==> config.mk <==
export PLATFORM = asap7
export DESIGN_NAME = mem_port_arbiter
export DESIGN_NICKNAME = d
export VERILOG_FILES = /design/src/rtl/mem_port_arbiter_pkg.sv /design/src/rtl/mem_lane_align.sv /design/src/rtl/mem_port_arbiter.sv
export SDC_FILE = /design/constraint.sdc
export NUM_CORES = 1
export LEC_CHECK = 0
export BUFFER_PORTS_ARGS = -buffer_cell BUFx2_ASAP7_75t_R
export CAP_MARGIN = 20
export CORE_MARGIN = 1.5
export CORE_UTILIZATION = 48
export CORNER = BC
export DETAILED_ROUTE_END_ITERATION = 10
export PLACE_DENSITY = 0.79
export SLEW_MARGIN = 10
export SYNTH_ARGS = -nofsm -noshare
export SYNTH_HDL_FRONTEND = slang
export SYNTH_HIERARCHICAL = 1
export SYNTH_MINIMUM_KEEP_SIZE = 0
export SYNTH_SLANG_ARGS = --single-unit
==> constraint.sdc <==
# times in ps, capacitances in fF
create_clock -name clock -period 200 [get_ports clock]
set_input_delay 10 -clock clock [delete_from_list [all_inputs] [get_ports clock]]
set_output_delay 10 -clock clock [all_outputs]
set_load 1 [all_outputs]
==> src/rtl/mem_port_arbiter_pkg.sv <==
// Shared types and RV32 width codes for the two-port word-memory arbiter.
// Also holds the helpers that decode an access size and check its alignment.
package mem_port_arbiter_pkg;

    typedef enum logic [1:0] {
        IDLE   = 2'd0,
        ACCESS = 2'd1,
        MERGE  = 2'd2,
        RESP   = 2'd3
    } state_t;

    typedef enum logic [1:0] {
        SZ_B = 2'd0,
        SZ_H = 2'd1,
        SZ_W = 2'd2
    } size_t;

    localparam logic [2:0] F3_B  = 3'b000;
    localparam logic [2:0] F3_H  = 3'b001;
    localparam logic [2:0] F3_W  = 3'b010;
    localparam logic [2:0] F3_BU = 3'b100;
    localparam logic [2:0] F3_HU = 3'b101;

    // Unsigned codes only exist for loads; every reserved code decodes as a word.
    function automatic size_t access_size(input logic write, input logic [2:0] func3);
        size_t size;
        size = SZ_W;
        if (func3 == F3_B || (!write && func3 == F3_BU)) begin
            size = SZ_B;
        end else if (func3 == F3_H || (!write && func3 == F3_HU)) begin
            size = SZ_H;
        end
        return size;
    endfunction

    function automatic logic is_misaligned(input size_t size, input logic [1:0] addr_lo);
        logic bad;
        case (size)
            SZ_H:    bad = addr_lo[0];
            SZ_W:    bad = (addr_lo != 2'b00);
            default: bad = 1'b0;
        endcase
        return bad;
    endfunction

endpackage

==> src/rtl/mem_lane_align.sv <==
// Byte/halfword lane handling: extracts and extends load data from a word,
// and builds the read-modify-write word for sub-word stores.
module mem_lane_align
    import mem_port_arbiter_pkg::*;
(
    input  size_t       size,
    input  logic        is_unsigned,
    input  logic [1:0]  lane,
    input  logic [31:0] word,
    input  logic [15:0] wdata,
    output logic [31:0] load_data,
    output logic [31:0] merge_data
);

    logic [7:0]  byte_lane;
    logic [15:0] half_lane;

    assign byte_lane = word[{lane, 3'b000} +: 8];
    assign half_lane = word[{lane[1], 4'b0000} +: 16];

    always_comb begin
        // NOTE: defaults first, so no path through the case can infer a latch.
        load_data  = word;
        merge_data = word;
        case (size)
            SZ_B: begin
                load_data = is_unsigned ? {24'd0, byte_lane} : {{24{byte_lane[7]}}, byte_lane};
                merge_data[{lane, 3'b000} +: 8] = wdata[7:0];
            end
            SZ_H: begin
                load_data = is_unsigned ? {16'd0, half_lane} : {{16{half_lane[15]}}, half_lane};
                merge_data[{lane[1], 4'b0000} +: 16] = wdata;
            end
            default: ;
        endcase
    end

endmodule

==> src/rtl/mem_port_arbiter.sv <==
// Two-port RV32 load/store front end onto a single word-wide memory:
// port-0-priority arbitration with starvation relief, one request in flight.
module mem_port_arbiter
    import mem_port_arbiter_pkg::*;
#(
    parameter int STARVE_LIMIT = 4
) (
    input  logic        clock,
    input  logic        reset,

    input  logic        p0_req_valid,
    output logic        p0_req_ready,
    input  logic        p0_req_write,
    input  logic [2:0]  p0_req_func3,
    input  logic [31:0] p0_req_addr,
    input  logic [31:0] p0_req_wdata,
    output logic        p0_resp_valid,
    output logic [31:0] p0_resp_rdata,
    output logic        p0_resp_error,

    input  logic        p1_req_valid,
    output logic        p1_req_ready,
    input  logic        p1_req_write,
    input  logic [2:0]  p1_req_func3,
    input  logic [31:0] p1_req_addr,
    input  logic [31:0] p1_req_wdata,
    output logic        p1_resp_valid,
    output logic [31:0] p1_resp_rdata,
    output logic        p1_resp_error,

    output logic        mem_read_enable,
    output logic        mem_write_enable,
    output logic [2:0]  mem_func3,
    output logic [31:0] mem_addr,
    output logic [31:0] mem_wdata,
    input  logic [31:0] mem_rdata
);

    localparam int CNT_W = $clog2(STARVE_LIMIT + 1);
    localparam logic [CNT_W-1:0] CNT_MAX = CNT_W'(STARVE_LIMIT);

    state_t           state, state_next;
    logic [CNT_W-1:0] starve_cnt;

    logic        cur_port;
    logic        cur_write;
    logic        cur_error;
    logic [2:0]  cur_func3;
    logic [31:0] cur_addr;
    logic [31:0] cur_wdata;
    logic [31:0] cur_word;
    size_t       cur_size;

    logic        grant0, grant1, accept, capture;
    logic        sel_write;
    logic [2:0]  sel_func3;
    logic [31:0] sel_addr, sel_wdata;
    logic [31:0] load_data, merge_data, resp_data;

    // Port 1 wins only when port 0 is idle or has used up its starvation budget.
    assign grant1 = p1_req_valid && (!p0_req_valid || starve_cnt == CNT_MAX);
    assign grant0 = p0_req_valid && !grant1;

    assign p0_req_ready = (state == IDLE) && grant0 && !reset;
    assign p1_req_ready = (state == IDLE) && grant1 && !reset;
    assign accept       = p0_req_ready || p1_req_ready;

    assign sel_write = grant1 ? p1_req_write : p0_req_write;
    assign sel_func3 = grant1 ? p1_req_func3 : p0_req_func3;
    assign sel_addr  = grant1 ? p1_req_addr  : p0_req_addr;
    assign sel_wdata = grant1 ? p1_req_wdata : p0_req_wdata;

    assign cur_size = access_size(cur_write, cur_func3);

    mem_lane_align u_lane_align (
        .size        (cur_size),
        .is_unsigned (cur_func3 == F3_BU || cur_func3 == F3_HU),
        .lane        (cur_addr[1:0]),
        .word        (cur_word),
        .wdata       (cur_wdata[15:0]),
        .load_data   (load_data),
        .merge_data  (merge_data)
    );

    always_ff @(posedge clock) begin
        // NOTE: non-blocking assignments so every register samples pre-edge values.
        if (reset) begin
            state      <= IDLE;
            starve_cnt <= '0;
            cur_port   <= 1'b0;
            cur_write  <= 1'b0;
            cur_error  <= 1'b0;
            cur_func3  <= '0;
            cur_addr   <= '0;
            cur_wdata  <= '0;
            cur_word   <= '0;
        end else begin
            state <= state_next;
            if (accept) begin
                cur_port  <= grant1;
                cur_write <= sel_write;
                cur_func3 <= sel_func3;
                cur_addr  <= sel_addr;
                cur_wdata <= sel_wdata;
                cur_error <= is_misaligned(access_size(sel_write, sel_func3), sel_addr[1:0]);
            end
            if (capture) begin
                cur_word <= mem_rdata;
            end
            if (!p1_req_valid || p1_req_ready) begin
                starve_cnt <= '0;
            end else if (p0_req_ready && starve_cnt != CNT_MAX) begin
                starve_cnt <= starve_cnt + 1'b1;
            end
        end
    end

    always_comb begin
        state_next       = state;
        capture          = 1'b0;
        mem_read_enable  = 1'b0;
        mem_write_enable = 1'b0;
        mem_wdata        = '0;
        p0_resp_valid    = 1'b0;
        p1_resp_valid    = 1'b0;
        case (state)
            IDLE: begin
                if (grant0 || grant1) state_next = ACCESS;
            end
            ACCESS: begin
                if (cur_error) begin
                    state_next = RESP;
                end else if (cur_write && cur_size == SZ_W) begin
                    mem_write_enable = 1'b1;
                    mem_wdata        = cur_wdata;
                    state_next       = RESP;
                end else begin
                    // Loads and sub-word stores both need the current word.
                    mem_read_enable = 1'b1;
                    capture         = 1'b1;
                    state_next      = cur_write ? MERGE : RESP;
                end
            end
            MERGE: begin
                mem_write_enable = 1'b1;
                mem_wdata        = merge_data;
                state_next       = RESP;
            end
            RESP: begin
                p0_resp_valid = !cur_port;
                p1_resp_valid = cur_port;
                state_next    = IDLE;
            end
            default: state_next = IDLE;
        endcase
        // Reset silences every strobe at once, so an aborted merge never writes.
        if (reset) begin
            mem_read_enable  = 1'b0;
            mem_write_enable = 1'b0;
            mem_wdata        = '0;
            p0_resp_valid    = 1'b0;
            p1_resp_valid    = 1'b0;
        end
    end

    assign resp_data     = (cur_write || cur_error) ? 32'd0 : load_data;
    assign p0_resp_rdata = p0_resp_valid ? resp_data : 32'd0;
    assign p1_resp_rdata = p1_resp_valid ? resp_data : 32'd0;
    assign p0_resp_error = p0_resp_valid && cur_error;
    assign p1_resp_error = p1_resp_valid && cur_error;

    assign mem_func3 = F3_W;
    assign mem_addr  = reset ? 32'd0 : {cur_addr[31:2], 2'b00};

endmodule

Word level (Yosys, flattened, before mapping)
Index checks and enable logic that the tools add are counted.
{"block": "totals", "register_bits": 107, "input_bits": 172, "output_inout_bits": 139, "elab_cells": 113}
{"block": "classes", "add_sub_neg": 3, "eq_ne": 16, "shift": 6, "muxes": 42, "n_reduce_logical": 37}
{"operator": "32-bit 2-to-1 mux", "count": 11}
{"operator": "32-bit one-hot mux with 2 select lines", "count": 3}
{"operator": "32-bit bitwise mux", "count": 2}
{"operator": "16-bit by 7-bit variable shift with 32-bit output, first input constant", "count": 1}
{"operator": "8-bit by 7-bit variable shift with 32-bit output, first input constant", "count": 1}
{"operator": "16-bit by 7-bit variable part select with 32-bit output", "count": 1}
{"operator": "32-bit by 6-bit variable part select with 16-bit output", "count": 1}
{"operator": "32-bit by 6-bit variable part select with 8-bit output", "count": 1}
{"operator": "8-bit by 7-bit variable part select with 32-bit output", "count": 1}
{"operator": "3-bit equality test, second input constant", "count": 5}
{"operator": "1-bit 2-to-1 mux", "count": 15}
{"operator": "1-bit logical AND", "count": 14}
{"operator": "2-bit 2-to-1 mux", "count": 7}
{"operator": "5-bit negator with 7-bit output", "count": 2}
{"operator": "1-bit logical OR", "count": 10}
{"operator": "2-bit equality test, second input constant", "count": 4}
{"operator": "2-bit one-hot mux with 4 select lines", "count": 1}
{"operator": "1-bit zero test", "count": 7}
{"operator": "2-bit by 1-bit equality test with 1-bit output, second input constant", "count": 3}
{"operator": "3-bit by 1-bit equality test with 1-bit output, second input constant", "count": 2}
{"operator": "3-bit zero test", "count": 2}
{"operator": "2-bit zero test", "count": 2}
{"operator": "1-bit one-hot mux with 2 select lines", "count": 2}
{"operator": "3-bit by 1-bit adder with 3-bit output, second input constant", "count": 1}
{"operator": "5 further kinds", "count": 5}

Logic depth before layout (Yosys ltp)
Gate-level depths: netlist of run 1.
{"block": "depth", "ltp_word": 13, "depth_mapped": 9, "mapped_depth_nobuf": 7}

Modules after synthesis
Netlist of run 1, hierarchy kept.
{"mod": "mem_port_arbiter", "n_inst": 1, "cells_per_inst": 830, "area_per_inst_um2": 96.695, "seq_area_each_um2": 31.201}
{"mod": "mem_lane_align", "n_inst": 1, "cells_per_inst": 274, "area_per_inst_um2": 28.212, "seq_area_each_um2": 0.000}

Worst setup path before layout of run 1
No wires, ideal clock.
{"block": "synth_path", "path_type": "flip-flop to output port", "startpoint": "register cur_func3[1]", "endpoint": "output port mem_wdata[23]", "arrival_time_ps": 200.6, "t_required_ps": 190.0, "path_slack_ps": -10.6, "stages_incl_launch_ff": 9, "n_path_buf": 1, "path_cell_list": "DFFHQNx1 -> OAI21x1 -> NOR2x1 -> BUFx2 -> INVx1 -> AO21x1 -> AO21x1 -> AO21x1 -> AND2x2"}
{"block": "synth_via", "elab_cells_between_ends": 19, "classes_between": "eq/ne: 5; mux: 7; reduce/logical: 7"}
{"element": "start, declared", "line_no": "mem_port_arbiter.sv:48", "rtl": "logic [2:0] cur_func3;"}
{"element": "start signal, assigned", "line_no": "mem_port_arbiter.sv:102", "rtl": "cur_func3 <= sel_func3;"}
{"element": "3-bit equality test", "line_no": "mem_port_arbiter_pkg.sv:30", "rtl": "end else if (func3 == F3_H || (!write && func3 == F3_HU)) begin"}
{"element": "1-bit logical AND", "line_no": "mem_port_arbiter_pkg.sv:30"}
{"element": "1-bit logical OR", "line_no": "mem_port_arbiter_pkg.sv:30"}
{"element": "2-bit 2-to-1 mux", "line_no": "mem_port_arbiter_pkg.sv:30"}
{"element": "2-bit 2-to-1 mux *", "line_no": "mem_port_arbiter_pkg.sv:28", "rtl": "if (func3 == F3_B || (!write && func3 == F3_BU)) begin"}
{"element": "via cur_size[1]", "line_no": "mem_port_arbiter.sv:52", "rtl": "size_t cur_size;"}
{"element": "2-bit by 1-bit equality test with 1-bit output or 2-bit zero test (tied branches)", "line_no": "mem_lane_align.sv:25", "rtl": "case (size)"}
{"element": "32-bit one-hot mux with 2 select lines *", "line_no": "mem_lane_align.sv:25"}
{"element": "via merge_data[23]", "line_no": "mem_port_arbiter.sv:58", "rtl": "logic [31:0] load_data, merge_data, resp_data;"}
{"element": "32-bit one-hot mux with 2 select lines *", "line_no": "mem_port_arbiter.sv:126", "rtl": "case (state)"}
{"element": "32-bit 2-to-1 mux *", "line_no": "mem_port_arbiter.sv:157", "rtl": "if (reset) begin"}
{"element": "end, declared", "line_no": "mem_port_arbiter.sv:35", "rtl": "output logic [31:0] mem_wdata,"}
Mark *: on every way through the listed nets, which the timed path passes. The rest lies on a longest branch.

Worst setup path after layout of run 1
{"block": "layout_path", "startpoint": "register cur_func3[2]", "endpoint": "output port mem_wdata[13]"}
Same word-level chain as after synthesis.

==> results of run 1 <==
## worst max-delay path, cell delays in order (launching register included)
cell and delay, ps:
DFFHQNx1 44, OAI21x1 20, BUFx6f 19, BUFx6f 14, NOR2x2 13, BUFx6f 17, AO32x1 20, AO21x1 16
AO21x1 16, AND2x2 15, BUFx3 13
## cell families (layout without fill, tap and decap cells)
| group | Yosys count | count (layout) | share of synthesized area, % |
|---|---|---|---|
| other | 2 | 5 | 0.0700 |
| buffers and inverters | 194 | 890 | 10.6 |
| AND/OR/NAND/NOR | 393 | 395 | 28.3 |
| AO/OA/AOI/OAI | 406 | 406 | 35.7 |
| XOR/XNOR | 2 | 2 | 0.257 |
| flip-flops | 107 | 107 | 25.0 |
## layer usage
layer | vias to the layer above | wire length, um | global-route usage, %
M1 | 5227 | - | -
M2 | 7200 | 1440 | 27.7
M3 | 1375 | 2410 | 29.5
M4 | 261 | 680 | 5.77
M5 | 10 | 289 | 4.78
M6 | 4 | 5 | 0
M7 | - | 6 | 0.124
## worst min path at each step
stage / slack [ps] / endpoint / cells after the start / start
global placement: 27 / cur_wdata[17]$_SDFFE_PP0P_ / 3 / p0_req_wdata[17]
detailed placement: 27 / cur_wdata[9]$_SDFFE_PP0P_ / 3 / p0_req_wdata[9]
floorplan: 14 / cur_addr[0]$_SDFFE_PP0P_ / 2 / p0_req_addr[0]
global route: 0.5 / cur_addr[18]$_SDFFE_PP0P_ / 5 / p1_req_addr[18]
finish: 2 / cur_wdata[17]$_SDFFE_PP0P_ / 6 / p1_req_wdata[17]
CTS: -10 / cur_wdata[17]$_SDFFE_PP0P_ / 5 / p0_req_wdata[17]
## state kept, by name, indices dropped and copies added, names as in the netlist
name        count
state           2
cur_addr       32
cur_error       1
cur_write       1
starve_cnt      3
cur_port        1
cur_func3       3
cur_wdata      32
cur_word       32
## stage by stage
| stage | total power [mW] | utilization, % | instance area (um^2) |
|---|---|---|---|
| finish | 3.22 | 73.9 | 189 |
| global route | 3.28 | 73.9 | 189 |
| CTS | 3.06 | 70.2 | 180 |
| detailed placement | 2.36 | 58.3 | 150 |
| global placement | 2.34 | 58.3 | 150 |
| floorplan | 2.09 | - | 125 |
## area by class of cell
class / count / area [um^2]
well taps: 118 / 3.44
repair inverters: 1 / 0.0729
repair buffers: 788 / 66.2
clock inverters: 7 / 1.94
clock buffers: 9 / 0.919
fillers: 1083 / 67.0
multi-input cells: 803 / 81.5
flip-flops and latches: 107 / 31.2
tie cells: 5 / 0.219
inverters: 85 / 3.88
## cells in the final DEF, fill, tap and decap left out, types with 8 or more instances in the layout
cell,Yosys,final
AND2x2,118,115
AND2x4,11,14
AND3x1,87,85
AO21x1,152,151
AO221x1,16,16
AO221x2,10,10
AO22x1,17,17
AO32x1,9,8
AOI21x1,39,39
BUFx2,81,577
BUFx3,10,138
BUFx4,0,13
BUFx6f,12,48
DFFHQNx1,107,105
INVx1,82,78
NOR2x1,75,71
OA211x2,43,43
OA21x2,51,51
OA22x2,16,16
OAI21x1,42,42
OR2x2,33,32
OR3x1,49,49
## power by group through the flow
stage / clock [mW] / sequential, mW / combinational [mW]
2_1_floorplan: 0 / 1.05 / 1.04
3_3_place_gp: 0 / 1.05 / 1.29
3_5_place_dp: 0 / 1.05 / 1.30
4_1_cts: 0.518 / 1.02 / 1.52
5_1_grt: 0.546 / 1.03 / 1.70
6_report: 0.528 / 1.03 / 1.66
## timing repair
item | 4_1_cts | 5_1_grt
resized for setup | 127 | 75
pin swaps | 69 | 77
cloned | 9 | 16
endpoints found under the setup margin | 103 | 179
hold buffers | 308 | 53
setup buffers | 17 | 12
endpoints found under the hold margin | 103 | 53
==> reports/summary.txt, run 1 <==
outcome: finished, violations left
failing checks: setup timing
Async S/R FF share, synth: 0%
die area: 366 um^2
P_sw: 1.20 mW
IO Count: 311
worst skew pair latency: 54 ps
DR iter-0 viols: 376
fraction of layout cells with a size suffix above 1: 62.2%
GRT overflow: 0
leading area contributor after synthesis: DFFHQNx1
die width: 19.1 um
first-pass GRT wire length: 6590 um
Antenna Cells: 0
Yosys top cell area share: 25.0%
Static Leak: 132 nW
worst hold path type: in -> reg
Final nets: 1972
PortBufs: 305
fin crit share: 136%
top post-synthesis cells by area: DFFHQNx1 (25%), AO21x1 (11%), AND2x2 (8.3%)
FMAX: 3660 MHz
Avg Inst Size Synth: 0.113 um^2
vias: 14077
Vias/cell: 7.32
Gate power share: 51.7%
Reg2Reg Depth: 10
Starting Density: 48.7%
WS Path Type: reg -> out
detailed-route wire length: 4830 um
final slew viol count: 0
Slew HR: 74.8%
wire per inst: 2.51 um
Synth cell types: 37
die height: 19.1 um
Int Pwr: 2.02 mW
Core Area: 256 um^2
clk_skew: 4.50 ps
sequential cell area fraction in the yosys report: 25.0%
placed cells: 1495
Setup crit end: mem_wdata[13]
Root Driver: BUFx4
post-route insts no fill: 1923
worst slew pin tran: 80.6 ps
final setup TNS: -7512 ps
Worst EP required: 190 ps
Max VDD drop: 0.00710 V
critical path endpoint category: output pin
post-synthesis cell count: 1104
Final Hold Vio Count: 0
Top FF cell, synth: DFFHQNx1
Placer Congestion: 0.617
vias in the first global route: 12447
CP Launch Type: flop
Num CTS Buffers: 9
r2r startpoint: state[0]$_SDFFE_PP0P_
Residual DRC: 0
Worst Hold Slack: 1.98 ps
depth of the CTS H-tree: 3
Pwr Density: 17000 nW/um^2
CP arrival: 263 ps
Seq pwr share: 31.9%
final setup fails: 172
Seq cells post-synth: 107
largest net degree at the start of global routing: 46
slack of the worst reg-to-reg path: -24 ps
top post-synthesis cells by count: AO21x1 (152), AND2x2 (118), DFFHQNx1 (107)
Final WS setup: -72.9 ps
unrepaired setup endpoints after global routing: true
Cell Area, Synth: 125 um^2
gr usage total: 14.0%
Clk pwr share: 16.4%
Critical Path Fanout Max: 5
Clock Sinks: 107
CP startpoint: cur_func3[2]$_SDFFE_PP0P_
Worst R2R End: cur_wdata[6]$_SDFFE_PP0P_
maxcap violations: 0
Post-Place Worst Slack: -14.8 ps
Sw Ratio: 37.3%
# rows: 59
P&R area growth vs syn: 51.6%
clock tree buffer depth: 2
fin crit period: 273 ps
DP HPWL: 2890 um
yosys warns: 33
CTS tree: done
drt pass-1 iters: 4
DRT antenna net count: 0
top-count cell post-synth: AO21x1
clock-pin slew on the worst setup and hold paths: 30 ps
Note: power is estimated with default switching activity, not from simulation.
==> run 2, diff against run 1 <==
--- a/config.mk
+++ b/config.mk
@@ -12,6 +12,7 @@
 export CORNER = BC
 export DETAILED_ROUTE_END_ITERATION = 10
 export PLACE_DENSITY = 0.79
+export SKIP_LAST_GASP = 1
 export SLEW_MARGIN = 10
 export SYNTH_ARGS = -nofsm -noshare
 export SYNTH_HDL_FRONTEND = slang
==> reports/summary.txt, run 2 (synthesis gave the netlist of run 1 again) <==
P&R area growth vs syn: 50.7%
Starting Density: 48.7%
Residual DRC: 0
depth of the CTS H-tree: 3
Final nets: 1972
die width: 19.1 um
clk_skew: 5.98 ps
PortBufs: 305
fin crit period: 274 ps
first-pass GRT wire length: 6610 um
DR iter-0 viols: 407
Clock Sinks: 107
Placer Congestion: 0.617
biggest regs: cur_addr x32, cur_wdata x32, cur_word x32
Pwr Density: 17100 nW/um^2
Vias/cell: 7.32
CP Launch Type: flop
r2r startpoint: state[0]$_SDFFE_PP0P_
CTS tree: done
GRT overflow: 0
die height: 19.1 um
detailed-route wire length: 4870 um
vias: 14083
gr usage total: 14.0%
fin crit share: 137%
CP arrival: 264 ps
CP startpoint: cur_func3[2]$_SDFFE_PP0P_
Root Driver: BUFx4
most frequent cells in the layout: BUFx2 (622), AO21x1 (151), AND2x2 (115)
Slew HR: 74.4%
Max VDD drop: 0.00665 V
Final Hold Vio Count: 0
IO Count: 311
Post-Place Worst Slack: -14.8 ps
vias in the first global route: 12458
wire per inst: 2.53 um
FMAX: 3650 MHz
Finished Core Util: 73.4%
final setup fails: 172
maxcap violations: 0
die area: 366 um^2
critical path endpoint category: output pin
fraction of layout cells with a size suffix above 1: 62.0%
Worst R2R End: cur_wdata[30]$_SDFFE_PP0P_
Critical Path Fanout Max: 5
Antenna Cells: 0
unrepaired setup endpoints after global routing: true
worst skew pair latency: 55 ps
worst slew pin tran: 82.0 ps
WS Path Type: reg -> out
# rows: 59
DRT antenna net count: 0
clock tree buffer depth: 2
final setup TNS: -7880 ps
outcome: finished, violations left
commonest non-fill, non-tap cell in the layout: BUFx2
clock-pin slew on the worst setup and hold paths: 31 ps
largest net degree at the start of global routing: 46
Setup crit end: mem_wdata[13]
Static Leak: 130 nW
worst hold path type: in -> reg
failing checks: setup timing
Worst EP required: 190 ps
fill count: 1091
slack of the worst reg-to-reg path: -27 ps
Core Area: 256 um^2
Reg2Reg Depth: 10
DP HPWL: 2890 um
Num CTS Buffers: 9
drt pass-1 iters: 4
final slew viol count: 0
Final WS setup: -74.3 ps
==> run 2: changes by cell type in the layout (fill, tap and decap cells not counted), sizes merged <==
cell,change
BUF,-1
OAI21,+1
==> run 2: cell type report <==
| class | instances | area [um^2] | area share (%) |
|---|---|---|---|
| inverters | 85 | 3.88 | 2.06 |
| repair inverters | 1 | 0.0729 | 0.0387 |
| multi-input cells | 804 | 81.5 | 43.3 |
| flip-flops and latches | 107 | 31.2 | 16.6 |
| clock buffers | 9 | 0.919 | 0.488 |
| repair buffers | 787 | 65.1 | 34.6 |
| clock inverters | 7 | 1.94 | 1.03 |
| tie cells | 5 | 0.219 | 0.116 |
| well taps | 118 | 3.44 | 1.83 |
==> run 2: what timing repair did <==
| action | in CTS | in global routing |
|---|---|---|
| hold buffers | 308 | 50 |
| setup buffers | 17 | 16 |
| gates resized for setup | 94 | 49 |
| cloned | 9 | 15 |
| hold endpoints to repair | 103 | 50 |
| pin swaps | 23 | 74 |
| endpoints found under the setup margin | 103 | 179 |
==> run 2: worst min-delay path by stage <==
stage | from | to | depth (start not counted)
2_1_floorplan | p0_req_addr[0] | cur_addr[0]$_SDFFE_PP0P_ | 2
3_3_place_gp | p0_req_wdata[17] | cur_wdata[17]$_SDFFE_PP0P_ | 3
3_5_place_dp | p0_req_wdata[9] | cur_wdata[9]$_SDFFE_PP0P_ | 3
4_1_cts | p1_req_wdata[24] | cur_wdata[24]$_SDFFE_PP0P_ | 5
5_1_grt | p1_req_addr[21] | cur_addr[21]$_SDFFE_PP0P_ | 5
6_report | p1_req_wdata[18] | cur_wdata[18]$_SDFFE_PP0P_ | 6
==> run 2: metrics by stage <==
stage          std cells  total power, mW  instance area [um^2]  hold slack [ps]
3_3_place_gp        1495             2.34                   150             27.0
2_1_floorplan       1107             2.09                   125             14.0
5_1_grt             1923             3.28                   188           -0.166
3_5_place_dp        1495             2.36                   150             27.2
6_report            1923             3.22                   188             1.78
4_1_cts             1843             3.06                   179            -9.53
==> run 2: power breakdown <==
part | switching [mW] | total (mW) | internal [mW]
Combinational | 0.773 | 1.66 | 0.890
Clock | 0.371 | 0.532 | 0.160
Sequential | 0.0598 | 1.03 | 0.967
Total | 1.20 | 3.22 | 2.02
==> run 2: worst max-delay path, cell delays in order, from the launching register on <==
cell,delay [ps]
DFFHQNx1,44
OAI21x1,20
BUFx6f,19
BUFx6f,14
NOR2x2,13
BUFx6f,17
AO32x1,20
AO21x1,16
AO21x1,16
AND2x2,15
BUFx3,13
==> run 2: routing by layer <==
metal / wire (um) / vias up / global-route usage (%)
M1: - / 5229 / -
M4: 718 / 272 / 6.04
M6: 6 / 4 / 0
M2: 1440 / 7164 / 27.9
M3: 2430 / 1406 / 29.5
M5: 274 / 8 / 4.43
M7: 5 / - / 0.124
==> run 3, diff against run 2 <==
--- a/config.mk
+++ b/config.mk
@@ -7,7 +7,8 @@
 export LEC_CHECK = 0
 export BUFFER_PORTS_ARGS = -buffer_cell BUFx2_ASAP7_75t_R
 export CAP_MARGIN = 20
-export CORE_MARGIN = 1.5
+export CORE_ASPECT_RATIO = 0.9
+export CORE_MARGIN = 1
 export CORE_UTILIZATION = 48
 export CORNER = BC
 export DETAILED_ROUTE_END_ITERATION = 10
==> reports/summary.txt, run 3 (synthesis gave the netlist of run 1 again) <==
hold_sp: p0_req_wdata[26]
Worst R2R End: cur_addr[23]$_SDFFE_PP0P_
Setup crit end: mem_wdata[15]
unrepaired setup endpoints after global routing: true
biggest regs: cur_addr x32, cur_wdata x32, cur_word x32
CP Launch Type: flop
CP arrival: 268 ps
worst slew pin tran: 104 ps
Clock Sinks: 107
failing checks: setup timing
PortBufs: 305
# rows: 56
drt pass-1 iters: 4
clock-pin slew on the worst setup and hold paths: 31 ps
Pwr Density: 17100 nW/um^2
clock tree buffer depth: 2
die height: 17.3 um
Core Area: 256 um^2
DR iter-0 viols: 472
Placer Congestion: 0.612
clk_skew: 4.64 ps
Worst EP required: 190 ps
Final Hold Vio Count: 0
die width: 19.0 um
FMAX: 3590 MHz
worst skew pair latency: 54 ps
r2r startpoint: state[1]$_SDFFE_PP0P_
worst hold path type: in -> reg
P&R area growth vs syn: 52.0%
maxcap violations: 0
slack of the worst reg-to-reg path: -33 ps
Finished Core Util: 74.1%
IO Count: 311
first-pass GRT wire length: 6470 um
largest net degree at the start of global routing: 68
Slew HR: 67.4%
Multi-input gate area: 81.8 um^2
DP HPWL: 2760 um
fin crit share: 139%
WS Path Type: reg -> out
DRT antenna net count: 0
depth of the CTS H-tree: 3
outcome: finished, violations left
die area: 329 um^2
Critical Path Fanout Max: 8
Total Power: 3.24 mW
fill count: 1132
Hold Path Cell Cnt: 6
cell breakdown of the critical path: OAI21x1 > BUFx6f > BUFx6f > NOR2x2 > BUFx6f > AO32x1 > AO21x1 > AO21x1 > AND2x2 > BUFx3
flip-flop and latch area: 31.2 um^2
Vias/cell: 7.29
vias: 14069
Antenna Cells: 0
fraction of layout cells with a size suffix above 1: 62.4%
vias in the first global route: 12720
Num CTS Buffers: 9
Residual DRC: 0
CTS tree: done
Final nets: 1985
Root Driver: BUFx4
most frequent cells in the layout: BUFx2 (632), AO21x1 (151), AND2x2 (113)
Reg2Reg Depth: 11
Static Leak: 132 nW
fin crit period: 278 ps
commonest non-fill, non-tap cell in the layout: BUFx2
Final WS setup: -78.3 ps
Critical Path Max Stage Delay: 46 ps
detailed-route wire length: 4590 um
CP startpoint: cur_func3[2]$_SDFFE_PP0P_
Max VDD drop: 0.00613 V
gr usage total: 15.3%
final slew viol count: 0
Slowest-stage cell, CP: DFFHQNx1
wire per inst: 2.38 um
Starting Density: 48.7%
GRT overflow: 0
most frequent CP cell: BUFx6f
final setup fails: 206
critical path endpoint category: output pin
run 3: changes by cell type in the layout (fill, tap and decap cells not counted), sizes merged:
cell,delta
NAND2,-1
OAI21,-1
BUF,+12
AND3,+3
run 3: how the worst min path moves through the flow:
stage | to | slack [ps]
2_1_floorplan | cur_addr[0]$_SDFFE_PP0P_ | 14
3_3_place_gp | cur_wdata[27]$_SDFFE_PP0P_ | 27
3_5_place_dp | cur_wdata[25]$_SDFFE_PP0P_ | 27
4_1_cts | cur_wdata[17]$_SDFFE_PP0P_ | -9
5_1_grt | cur_addr[19]$_SDFFE_PP0P_ | 0.9
6_report | cur_wdata[26]$_SDFFE_PP0P_ | 2
run 3: routing by layer:
metal / GRT usage, % / vias up / routed length (um)
M1: - / 5258 / -
M2: 31.8 / 7237 / 1410
M3: 32.8 / 1344 / 2350
M4: 5.50 / 228 / 623
M5: 4.38 / 2 / 211
M6: 0 / 0 / 1
M7: 0 / - / 0
run 3: where the power goes:
group          internal (mW)  switching [mW]  leakage, nW
Combinational          0.910           0.777          113
Clock                  0.158           0.366         1.59
Sequential             0.968          0.0596         17.4
run 3: repair_timing:
item / in CTS / in global routing
setup endpoints to repair: 113 / 178
hold endpoints to repair: 103 / 54
hold buffers: 308 / 50
setup buffers: 22 / 25
gates cloned: 8 / 14
pin swaps: 25 / 51
gates resized for setup: 70 / 81
run 3: area by class of cell:
cell class / instances / area share [%]
timing repair inverter: 1 / 0.0307
clock buffer: 9 / 0.484
multi-input combinational: 805 / 43.1
tie: 5 / 0.115
sequential: 107 / 16.5
clock inverter: 7 / 1.06
tap: 112 / 1.72
inverter: 85 / 2.08
timing repair buffer: 799 / 35.0
run 3: stage by stage:
| stage | hold slack (ps) | worst slack [ps] | instance area [um^2] | TNS [ps] | instances |
|---|---|---|---|---|---|
| 3_3_place_gp | 27.0 | -15.9 | 149 | -856 | 1490 |
| 5_1_grt | 0.889 | -84.7 | 190 | -10243 | 1930 |
| 6_report | 1.55 | -78.3 | 190 | -9175 | 1930 |
| 2_1_floorplan | 14.0 | -1.70 | 125 | -26.3 | 1107 |
| 3_5_place_dp | 27.0 | -20.1 | 149 | -1089 | 1490 |
| 4_1_cts | -9.06 | -73.5 | 179 | -6626 | 1844 |
run 3: worst max-delay path: cells and delay by family (launching register included):
| family | cells | cell delay, ps |
|---|---|---|
| simple gates | 2 | 25 |
| compound gates | 4 | 74 |
| flops | 1 | 46 |
| buf+inv | 4 | 66 |
